`src/rtl/report_collector_fifo.sv`:
```
// Tags CA processor reports with their symbol offset and buffers them in a FIFO; optional REPORT_DROP_CNT_EN adds drop_count.
// Latency: report event at edge N -> rec_valid in cycle N+1 when empty; symbol-to-report alignment is MATCH_LATENCY cycles.
// Backpressure: rec_ready low holds the head; reports arriving while full with no pop are dropped and flagged (sticky overflow).
module report_collector_fifo #(
    parameter int OFFSET_W      = 32,
    parameter int DEPTH         = 16,
    parameter int MATCH_LATENCY = 1
) (
    input  logic                       clk,
    input  logic                       rst,
    input  logic                       sym_valid,
    input  logic                       rpt_bt,
    input  logic [7:0]                 Activated_vector_t0,
    output logic                       rec_valid,
    input  logic                       rec_ready,
    output logic [OFFSET_W-1:0]        rec_offset,
    output logic [7:0]                 rec_vector,
    output logic [$clog2(DEPTH):0]     fifo_count,
    output logic                       overflow
`ifdef REPORT_DROP_CNT_EN
    ,
    output logic [15:0]                drop_count
`endif
);

    localparam int AW = $clog2(DEPTH);
    localparam int CW = AW + 1;

    typedef struct packed {
        logic [OFFSET_W-1:0] offset;
        logic [7:0]          vector;
    } rec_t;

    logic [OFFSET_W-1:0] sym_cnt;
    logic                pipe_vld [MATCH_LATENCY];
    logic [OFFSET_W-1:0] pipe_off [MATCH_LATENCY];

    rec_t                mem [DEPTH];
    logic [AW-1:0]       wr_ptr;
    logic [AW-1:0]       rd_ptr;
    logic [CW-1:0]       count;

    logic d_valid;
    logic [OFFSET_W-1:0] d_offset;
    logic rpt_evt;
    logic full;
    logic pop;
    logic push;
    logic drop;
    rec_t head;

    // Offset counter and alignment pipeline; the pipeline shifts every cycle so
    // gaps in sym_valid travel through as invalid stages.
    always_ff @(posedge clk) begin
        if (rst) begin
            sym_cnt <= '0;
            for (int i = 0; i < MATCH_LATENCY; i++) begin
                pipe_vld[i] <= 1'b0;
                pipe_off[i] <= '0;
            end
        end else begin
            if (sym_valid) begin
                sym_cnt <= sym_cnt + OFFSET_W'(1);
            end
            pipe_vld[0] <= sym_valid;
            pipe_off[0] <= sym_cnt;
            for (int i = 1; i < MATCH_LATENCY; i++) begin
                pipe_vld[i] <= pipe_vld[i-1];
                pipe_off[i] <= pipe_off[i-1];
            end
        end
    end

    assign d_valid  = pipe_vld[MATCH_LATENCY-1];
    assign d_offset = pipe_off[MATCH_LATENCY-1];

    assign rpt_evt = d_valid & rpt_bt;
    assign full    = (count == CW'(DEPTH));
    assign pop     = rec_valid & rec_ready;
    assign push    = rpt_evt & (~full | pop);
    assign drop    = rpt_evt & full & ~pop;

    always_ff @(posedge clk) begin
        if (push) begin
            mem[wr_ptr] <= '{offset: d_offset, vector: Activated_vector_t0};
        end
    end

    // When full, wr_ptr equals rd_ptr: a simultaneous pop vacates that slot on
    // the same edge, so the overwrite lands behind the new head.
    always_ff @(posedge clk) begin
        if (rst) begin
            wr_ptr   <= '0;
            rd_ptr   <= '0;
            count    <= '0;
            overflow <= 1'b0;
        end else begin
            if (push) begin
                wr_ptr <= wr_ptr + AW'(1);
            end
            if (pop) begin
                rd_ptr <= rd_ptr + AW'(1);
            end
            if (push && !pop) begin
                count <= count + CW'(1);
            end else if (pop && !push) begin
                count <= count - CW'(1);
            end
            if (drop) begin
                overflow <= 1'b1;
            end
        end
    end

`ifdef REPORT_DROP_CNT_EN
    logic [15:0] drop_cnt;

    always_ff @(posedge clk) begin
        if (rst) begin
            drop_cnt <= '0;
        end else if (drop && drop_cnt != 16'hFFFF) begin
            drop_cnt <= drop_cnt + 16'd1;
        end
    end

    assign drop_count = drop_cnt;
`endif

    // Storage is not reset, so the head is masked to zero while empty.
    assign head       = rec_valid ? mem[rd_ptr] : '0;
    assign rec_valid  = (count != '0);
    assign rec_offset = head.offset;
    assign rec_vector = head.vector;
    assign fifo_count = count;

endmodule

```
`config.mk`:
```
export PLATFORM = ihp-sg13g2
export DESIGN_NAME = report_collector_fifo
export DESIGN_NICKNAME = d
export VERILOG_FILES = /design/src/rtl/report_collector_fifo.sv
export SDC_FILE = /design/constraint.sdc
export NUM_CORES = 1
export LEC_CHECK = 0
export ABC_AREA = 1
export BUFFER_PORTS_ARGS = -buffer_cell sg13g2_buf_1
export CAP_MARGIN = 10
export CORE_MARGIN = 22
export CORE_UTILIZATION = 51
export CTS_BUF_LIST = sg13g2_buf_8
export DETAILED_ROUTE_END_ITERATION = 7
export PLACE_DENSITY = 0.72
export SLEW_MARGIN = 20
export SYNTH_ARGS = -nofsm -noshare
export SYNTH_HDL_FRONTEND = slang
export SYNTH_SLANG_ARGS = --single-unit
```
`constraint.sdc`:
```
create_clock -name clk -period 5.2 [get_ports clk]
set_clock_uncertainty 0.15 [all_clocks]
set_input_delay 0.52 -clock clk [delete_from_list [all_inputs] [get_ports clk]]
set_output_delay 0.52 -clock clk [all_outputs]
set_load 0.005 [all_outputs]
```
==> reports/metrics.yaml, run 1 <==
worst_setup_path:
  rrSetupSlack_ns: 2.56
  worstSetupPathType: "register to output port"
  worstPathArrival_ns: 2.48
  critPathCaptureType: "output port"
  crit_fanout: 8
  startpoint_type: "register"
  cp.required_ns: 4.53
yosys:
  syn_area_um2: 61000
  ys.flop_type: "dfrbpq_1"
  synth_xor_area_share_pct: 0.0476
  ys_types: 25
  ys_ff_latch: 723
  syn_avg_cell_area_um2: 15.9
  synthSimpleGateAreaFrac_pct: 12.4
  synth_comb_area_leader: "compound AO/OA/AOI/OAI gates"
  netlist_instances: 3829
  ys_warn_count: 1
  synth_mux_area_share_pct: 0
  ys_seq_area_share_pct: 58.1
  synth-compound-area-share_pct: 22.5
run_status:
  status: "complete, but fails checks"
  violations: "fanout limit"
placed_design:
  dp.cells: 4750
  pre_cts_slack_ns: 2.36
  gp_congestion: 0.493
  portBuffers: 59
  dp_hpwl_mm: 93.7
detailed_routing:
  drt_iter0_drc: 1481
  wirelength_mm: 123
  drc: 0
  ant_nets: 0
  wl_per_cell_um: 25.2
  dr.pass1.iters: 5
  vias: 28100
  avgViaCountPerCell: 5.77
grt:
  metal3_usage_pct: 17.6
  grt_max_degree: 17
  grt_pass1_wl_mm: 189
  grtUsagemetal2_pct: 24.2
  grt-ovfl-total: 0
  grt_util_metal4_pct: 0.0826
  first_global_vias: 27900
  grt.total_usage_pct: 10.3
  busiest_layer: "Metal2"
  antenna_found_initial: 0
layout:
  final_core_util_pct: 59.2
  stdcell_count: 4864
  finalNetCount: 4873
  diodes: 0
  drive_above_1_share_pct: 2.57
  areaGrowthSynthToFinish_pct: 15.3
  mostFrequentLayoutCell: "o21ai_1"
  final_cell_mix: "o21ai_1, dfrbpq_1, tiehi"
floorplanning:
  ios: 60
  num_rows: 91
  dieHeight_um: 390
  die_area_um2: 152000
  core-area_um2: 119000
  tap_cells: 0
  die-width_um: 390
  initial_core_util_pct: 51.3
clocking:
  clk_latency_ns: 0.39
  post_cts_resized: 0
  numCtsBuffers: 108
  clock_sinks: 723
  clock-root-buffer: "buf_8"
  cts_max_path_buffers: 3
  clk_pin_slew_ns: 0.03
  postCtsSetupBuffers: 0
  postCtsHoldBufs: 0
  cts_tree: "done"
  h-tree-depth: 4
pwr:
  finalPower_mw: 12.2
  ir_worst_vdd_v: 0.00824
  leakage_nw: 3320
  p_per_area_nw_per_um2: 174
sta:
  worst_slew_pin_slew_ns: 0.443
  maxSlewHeadroom_pct: 82.3
  finalHoldViolations: 0
  drv_fanout: 1
  setup_viol_count_final: 0
  rsz0062_at_grt: "false"
  maxSlewViolCount: 0
  fmax_ghz: 0.317
  period_needed_ns: 3.15
  finalSetupTns_ns: 0
  post-route-period-util_pct: 60.6
  worst_slack_ns: 2.05
flow_run:
  cap_viol_max_count: 0
hold_path:
  hold_class: "register to register"
[layer usage]
metal | wire length, µm | part of all wire (%) | vias up
Metal5 | 50 | 0.041 | -
Metal4 | 3720 | 3.0 | 4
Metal3 | 57400 | 47 | 605
Metal2 | 61400 | 50 | 12800
Metal1 | - | - | 14700
[kinds of logic (layout without fill, tap and decap cells)]
logic type / count (synthesis) / count (layout)
DFF: 723 / 723
buffers and inverters: 668 / 981
xor gates and xnor gates: 2 / 2
other: 1 / 723
AOI/OAI and AO/OA: 1460 / 1460
and+or+nand+nor: 975 / 975
[cells in the mapped netlist, types with 2 or more instances]
library cell	instances	share of area (%)
a21o_1	112	2.3
a21oi_1	365	5.4
a221oi_1	12	0.29
and2_1	24	0.36
buf_1	341	4.1
dfrbpq_1	723	58
inv_1	325	2.9
nand2_1	683	8.1
nand2_2	4	0.071
nand2b_1	6	0.089
nand3_1	111	1.7
nand4_1	5	0.089
nor2_1	74	0.88
nor2b_1	15	0.22
nor3_1	42	0.62
nor3_2	4	0.11
nor4_1	4	0.071
o21ai_1	971	14
xnor2_1	2	0.048
[stage by stage]
| step | hold slack, ns | cell area (µm²) |
|---|---|---|
| CTS | 0.104 | 70300 |
| global placement | 0.125 | 67700 |
| floorplan | 0.107 | 66200 |
| detailed placement | 0.129 | 67700 |
| finish | 0.137 | 70300 |
| global route | 0.0817 | 70300 |
[flip-flops by register name, summed over array words and instances, names as in the netlist, named ones only]
signal,cells
mem,640
overflow,1
sym_cnt,32
fifo_count,5
pipe_off,32
pipe_vld,1
wr_ptr,4
rd_ptr,4
[worst max-delay path: stages (launching register included)]
cell and delay (ns):
dfrbpq_1 0.23, buf_1 0.22, buf_1 0.19, buf_1 0.22
buf_1 0.18, buf_1 0.16, buf_1 0.17, buf_1 0.16
a21oi_1 0.06, o21ai_1 0.05, a21o_1 0.12, nand3_1 0.08
a21oi_1 0.14, buf_1 0.12
[worst paths after layout]
path / startpoint / to / cells past startpoint
worst min register to register: mem[5][23] / mem[5][23] / 2
worst max register to register: fifo_count[1] / mem[0][15] / 15
worst max-delay path: register / rec_vector[3] / 13
worst min-delay path: mem[5][23] / mem[5][23] / 2
[cell type report]
type	instances	area (µm²)
fill	6369	48600
sequential	723	35400
timing repair buffer	541	3930
clock buffer	113	2670
clock inverter	1	10.9
inverter	326	1780
tie	723	5250
multi-input combinational	2437	21300
[power breakdown]
part           internal (mW)  switching, mW
Clock                   1.60           1.38
Sequential              7.61         0.0350
Combinational          0.521           1.06
(Power assumes the default switching activity.)
==> run 2: changes to the inputs <==
Clock period 5.2 ns to 3.2 ns, I/O delays scaled along.
==> reports/metrics.yaml, run 2 (synthesis gave the netlist of run 1 again) <==
run_status:
  status: "complete, but fails checks"
  violations: "fanout limit"
layout:
  reg_top3: "mem (640), pipe_off (32), sym_cnt (32)"
  drive_above_1_share_pct: 3.18
  stdcell_count: 4907
  areaGrowthSynthToFinish_pct: 16.1
  top_register: "mem"
  diodes: 0
  mostFrequentLayoutCell: "o21ai_1"
  largest_reg_flops: 640
  finalNetCount: 4916
  final_cell_mix: "o21ai_1, dfrbpq_1, tiehi"
sta:
  post-route-period-util_pct: 87.8
  drv_fanout: 1
  finalHoldViolations: 0
  worst_slack_ns: 0.389
  setup_viol_count_final: 0
  period_needed_ns: 2.81
  maxSlewHeadroom_pct: 80.2
  maxSlewViolCount: 0
  worst_slew_pin_slew_ns: 0.496
  hold_ws_ns: 0.0872
  rsz0062_at_grt: "false"
  fmax_ghz: 0.356
  finalSetupTns_ns: 0
pwr:
  seqPwrFrac_pct: 62.6
  switching_share_pct: 20.3
  power.internal_mw: 15.8
  combPwrFrac_pct: 13.0
  ir_worst_vdd_v: 0.00948
  p_per_area_nw_per_um2: 281
  finalPower_mw: 19.9
  clock_power_share_pct: 24.4
  p_sw_mw: 4.03
  leakage_nw: 3280
clocking:
  clock-root-buffer: "buf_8"
  clock_sinks: 723
  h-tree-depth: 4
  cts_max_path_buffers: 3
  postCtsSetupBuffers: 0
  cts_tree: "done"
  numCtsBuffers: 108
  clk_pin_slew_ns: 0.03
  clk_latency_ns: 0.40
detailed_routing:
  avgViaCountPerCell: 5.70
  wl_metal4_mm: 4.06
  drt_iter0_drc: 1231
  wl_per_cell_um: 24.8
  wirelength_mm: 122
  drc: 0
  ant_nets: 0
  vias: 28000
  metal2_length_mm: 59.8
  wl_metal3_mm: 57.7
  dr.pass1.iters: 7
grt:
  first_global_vias: 28300
  metal3_usage_pct: 17.8
  grt_max_degree: 17
  grt.total_usage_pct: 10.3
  antenna_found_initial: 0
  grt_pass1_wl_mm: 189
  grt_util_metal4_pct: 0.129
  busiest_layer: "Metal2"
  grtUsagemetal2_pct: 23.9
  grt-ovfl-total: 0
placed_design:
  gp_congestion: 0.498
  dp_hpwl_mm: 92.6
  pre_cts_slack_ns: 0.697
  portBuffers: 59
  dp.cells: 4784
worst_setup_path:
  worstReg2RegEnd: "mem[2][25]"
  cp_common_cell: "buf_1"
  critPathCaptureType: "output port"
  r2r_start: "fifo_count[2]"
  crit_fanout: 8
  cp_top_family: "buffers and inverters"
  worstPathArrival_ns: 2.34
  critical_path.cell_chain: "buf_1 -> buf_1 -> buf_1 -> buf_1 -> buf_1 -> a21o_1 -> a21oi_1 -> o21ai_1 -> nand3_1 -> a21oi_1 -> buf_1"
  worstSetupPathType: "register to output port"
  startpoint_type: "register"
  reg2regPathDepth: 10
  cp.required_ns: 2.73
  crit_buf_inv: 6
  crit_slowest_cell: "dfrbpq_1"
  rrSetupSlack_ns: 0.80
  max_stage_delay_ns: 0.35
hold_path:
  hold_class: "input pin to register"
  min_from: "Activated_vector_t0[6]"
  hold_path_end: "mem[10][6]"
  hold-path-cell-count: 3
floorplanning:
  ios: 60
  die_area_um2: 152000
  tap_cells: 0
  dieHeight_um: 390
  die-width_um: 390
  core-area_um2: 119000
  num_rows: 91
  initial_core_util_pct: 51.3
flow_run:
  cap_viol_max_count: 0
run 2: cell count changes in the layout (fill, tap and decap cells not counted), sizes merged:
cell,before,now
buf,654,688
dlygate4sd3,0,9
run 2: timing repair:
action	4_1_cts	5_1_grt
hold endpoints to repair	21	0
hold buffers	9	0
gates resized for setup	0	0
run 2: worst max-delay path by stage:
stage	to	slack, ns	cells past startpoint
floorplan	sym_cnt[30]	1.20	14
global placement	mem[2][10]	0.74	9
detailed placement	mem[2][25]	0.70	9
CTS	rec_vector[3]	0.35	11
global route	rec_offset[4]	0.16	11
finish	rec_offset[11]	0.39	11
run 2: tightest hold or removal path, stage by stage:
cell and delay (ns):
buf_1 0.05, inv_1 0.13, o21ai_1 0.09
run 2: layer usage:
metal	part of all wire (%)	vias to the layer above
Metal3	47	641
Metal4	3.3	6
Metal5	0.083	-
Metal2	49	12600
Metal1	-	14800
run 2: stage by stage:
step | util (%) | instance area, µm²
2_1_floorplan | - | 66200
3_3_place_gp | 57.2 | 68000
3_5_place_dp | 57.2 | 68000
4_1_cts | 59.6 | 70800
5_1_grt | 59.6 | 70800
6_report | 59.6 | 70800
run 2: layout make-up:
type	instances	area, µm²
clock buffer	113	2670
inverter	326	1780
multi-input combinational	2437	21300
timing repair buffer	584	4410
clock inverter	1	10.9
sequential	723	35400
tie	723	5250
fill	6379	48100
run 2: power by group through the flow:
| stage | Sequential [mW] | Clock (mW) | Combinational, mW |
|---|---|---|---|
| global placement | 12.6 | 0 | 2.54 |
| finish | 12.4 | 4.84 | 2.59 |
| detailed placement | 12.6 | 0 | 2.58 |
| floorplan | 12.5 | 0 | 1.64 |
| CTS | 12.4 | 4.86 | 2.60 |
| global route | 12.4 | 5.19 | 2.95 |
==> run 3: changes to the inputs <==
Settings changed: CELL_PAD_IN_SITES_DETAIL_PLACEMENT from default to 0, CELL_PAD_IN_SITES_GLOBAL_PLACEMENT from default to 1, CORE_MARGIN 22 to default, PLACE_DENSITY 0.72 to 0.86.
==> reports/metrics.yaml, run 3 (synthesis gave the netlist of run 1 again) <==
sta:
  period_needed_ns: 2.78
  fmax_ghz: 0.360
  worst_slew_pin_slew_ns: 0.473
  drv_fanout: 1
  finalHoldViolations: 0
  worst_slack_ns: 0.421
  maxSlewViolCount: 0
  maxSlewHeadroom_pct: 81.1
  rsz0062_at_grt: "false"
  post-route-period-util_pct: 86.8
  finalSetupTns_ns: 0
  setup_viol_count_final: 0
hold_path:
  hold_class: "input pin to register"
clocking:
  post_cts_resized: 0
  h-tree-depth: 4
  clock_sinks: 723
  cts_tree: "done"
  clk_latency_ns: 0.39
  cts_max_path_buffers: 3
  clk_pin_slew_ns: 0.03
  numCtsBuffers: 108
  clock-root-buffer: "buf_8"
pwr:
  ir_worst_vdd_v: 0.00738
  finalPower_mw: 19.9
  leakage_nw: 3260
  p_per_area_nw_per_um2: 280
detailed_routing:
  drt_iter0_drc: 1384
  vias: 28100
  metal2_length_mm: 65.5
  wl_metal3_mm: 55.4
  wirelength_mm: 125
  wl_per_cell_um: 25.4
  ant_nets: 0
  dr.pass1.iters: 5
  avgViaCountPerCell: 5.72
  wl_metal4_mm: 3.84
  drc: 0
floorplanning:
  num_rows: 91
  die-width_um: 381
  core-area_um2: 119000
  ios: 60
  dieHeight_um: 381
  die_area_um2: 145000
  tap_cells: 0
  initial_core_util_pct: 51.4
flow_run:
  cap_viol_max_count: 0
placed_design:
  dp_hpwl_mm: 93.4
  portBuffers: 59
  gp_congestion: 0.455
  dpl_cell_area_um2: 68000
  pre_cts_slack_ns: 0.740
layout:
  areaGrowthSynthToFinish_pct: 16.2
  final_area_um2: 70900
  diodes: 0
  seq_area_um2: 35400
  mostFrequentLayoutCell: "o21ai_1"
  finalNetCount: 4915
  multi_input_area_um2: 21300
  n_fill_cell: 6457
  top_register: "mem"
  drive_above_1_share_pct: 3.51
  largest_reg_flops: 640
  final_cell_mix: "o21ai_1, dfrbpq_1, tiehi"
  reg_top3: "mem (640), pipe_off (32), sym_cnt (32)"
grt:
  grt_max_degree: 17
  first_global_vias: 27700
  grt_pass1_wl_mm: 191
  grt-ovfl-total: 0
  grt.total_usage_pct: 11.0
  antenna_found_initial: 0
worst_setup_path:
  startpoint_type: "register"
  crit_fanout: 8
  cp.required_ns: 2.73
  critPathCaptureType: "output port"
  worstPathArrival_ns: 2.31
  worstSetupPathType: "register to output port"
run_status:
  status: "complete, but fails checks"
  violations: "fanout limit"
[run 3: cell types whose count changed in the layout (fill, tap and decap cells not counted)]
cell / previous run / this run
buf_1: 544 / 528
buf_2: 27 / 36
buf_4: 3 / 11
buf_8: 114 / 113
dlygate4sd3_1: 9 / 8
inv_1: 325 / 326
[run 3: final timing paths]
kind / start / to / slack, ns / cells past startpoint
setup reg to reg: fifo_count[2] / mem[11][4] / 0.82 / 10
hold reg to reg: mem[6][31] / mem[6][31] / 0.14 / 2
hold / removal: Activated_vector_t0[1] / mem[11][1] / 0.11 / 3
setup / recovery: register / rec_offset[9] / 0.42 / 10
[run 3: cell type report]
| class | instances | share of cell area (%) |
|---|---|---|
| Sequential cell | 723 | 50.0 |
| Tie cell | 723 | 7.41 |
| Multi-Input combinational cell | 2437 | 30.0 |
| Timing Repair Buffer | 583 | 6.28 |
| Clock buffer | 113 | 3.76 |
| Inverter | 326 | 2.51 |
| Clock inverter | 2 | 0.0230 |
[run 3: repair_timing]
action	in CTS	in global routing
setup buffers	0	0
hold endpoints to repair	13	0
hold buffers	8	0
[run 3: worst max-delay path, stage by stage, from the launching register on]
cell and delay (ns):
dfrbpq_1 0.23, inv_1 0.26, buf_1 0.21, buf_1 0.21, buf_1 0.20, buf_1 0.20, a21oi_1 0.10, o21ai_1 0.13
nand3_1 0.16, a21oi_1 0.12, buf_1 0.10
[run 3: power breakdown]
group          switching, mW  total (mW)  internal (mW)
sequential            0.0630        12.4           12.4
clock                   2.25        4.85           2.60
combinational           1.70        2.57          0.874
total                   4.02        19.9           15.8
[run 3: metal layers]
metal / vias up / part of all wire, % / GRT usage, %
Metal3: 476 / 44 / 17.9
Metal4: 4 / 3.1 / 0.234
Metal2: 12800 / 52 / 26.8
Metal1: 14700 / - / -
Metal5: - / 0.018 / 0
[run 3: through the flow]
stage | hold slack [ns] | instances | utilization, %
detailed placement | 0.127 | 4784 | 57.3
global placement | 0.120 | 4784 | 57.3
floorplan | 0.107 | 4551 | -
finish | 0.113 | 4907 | 59.7
global route | 0.0389 | 4907 | 59.7
CTS | 0.0521 | 4907 | 59.7
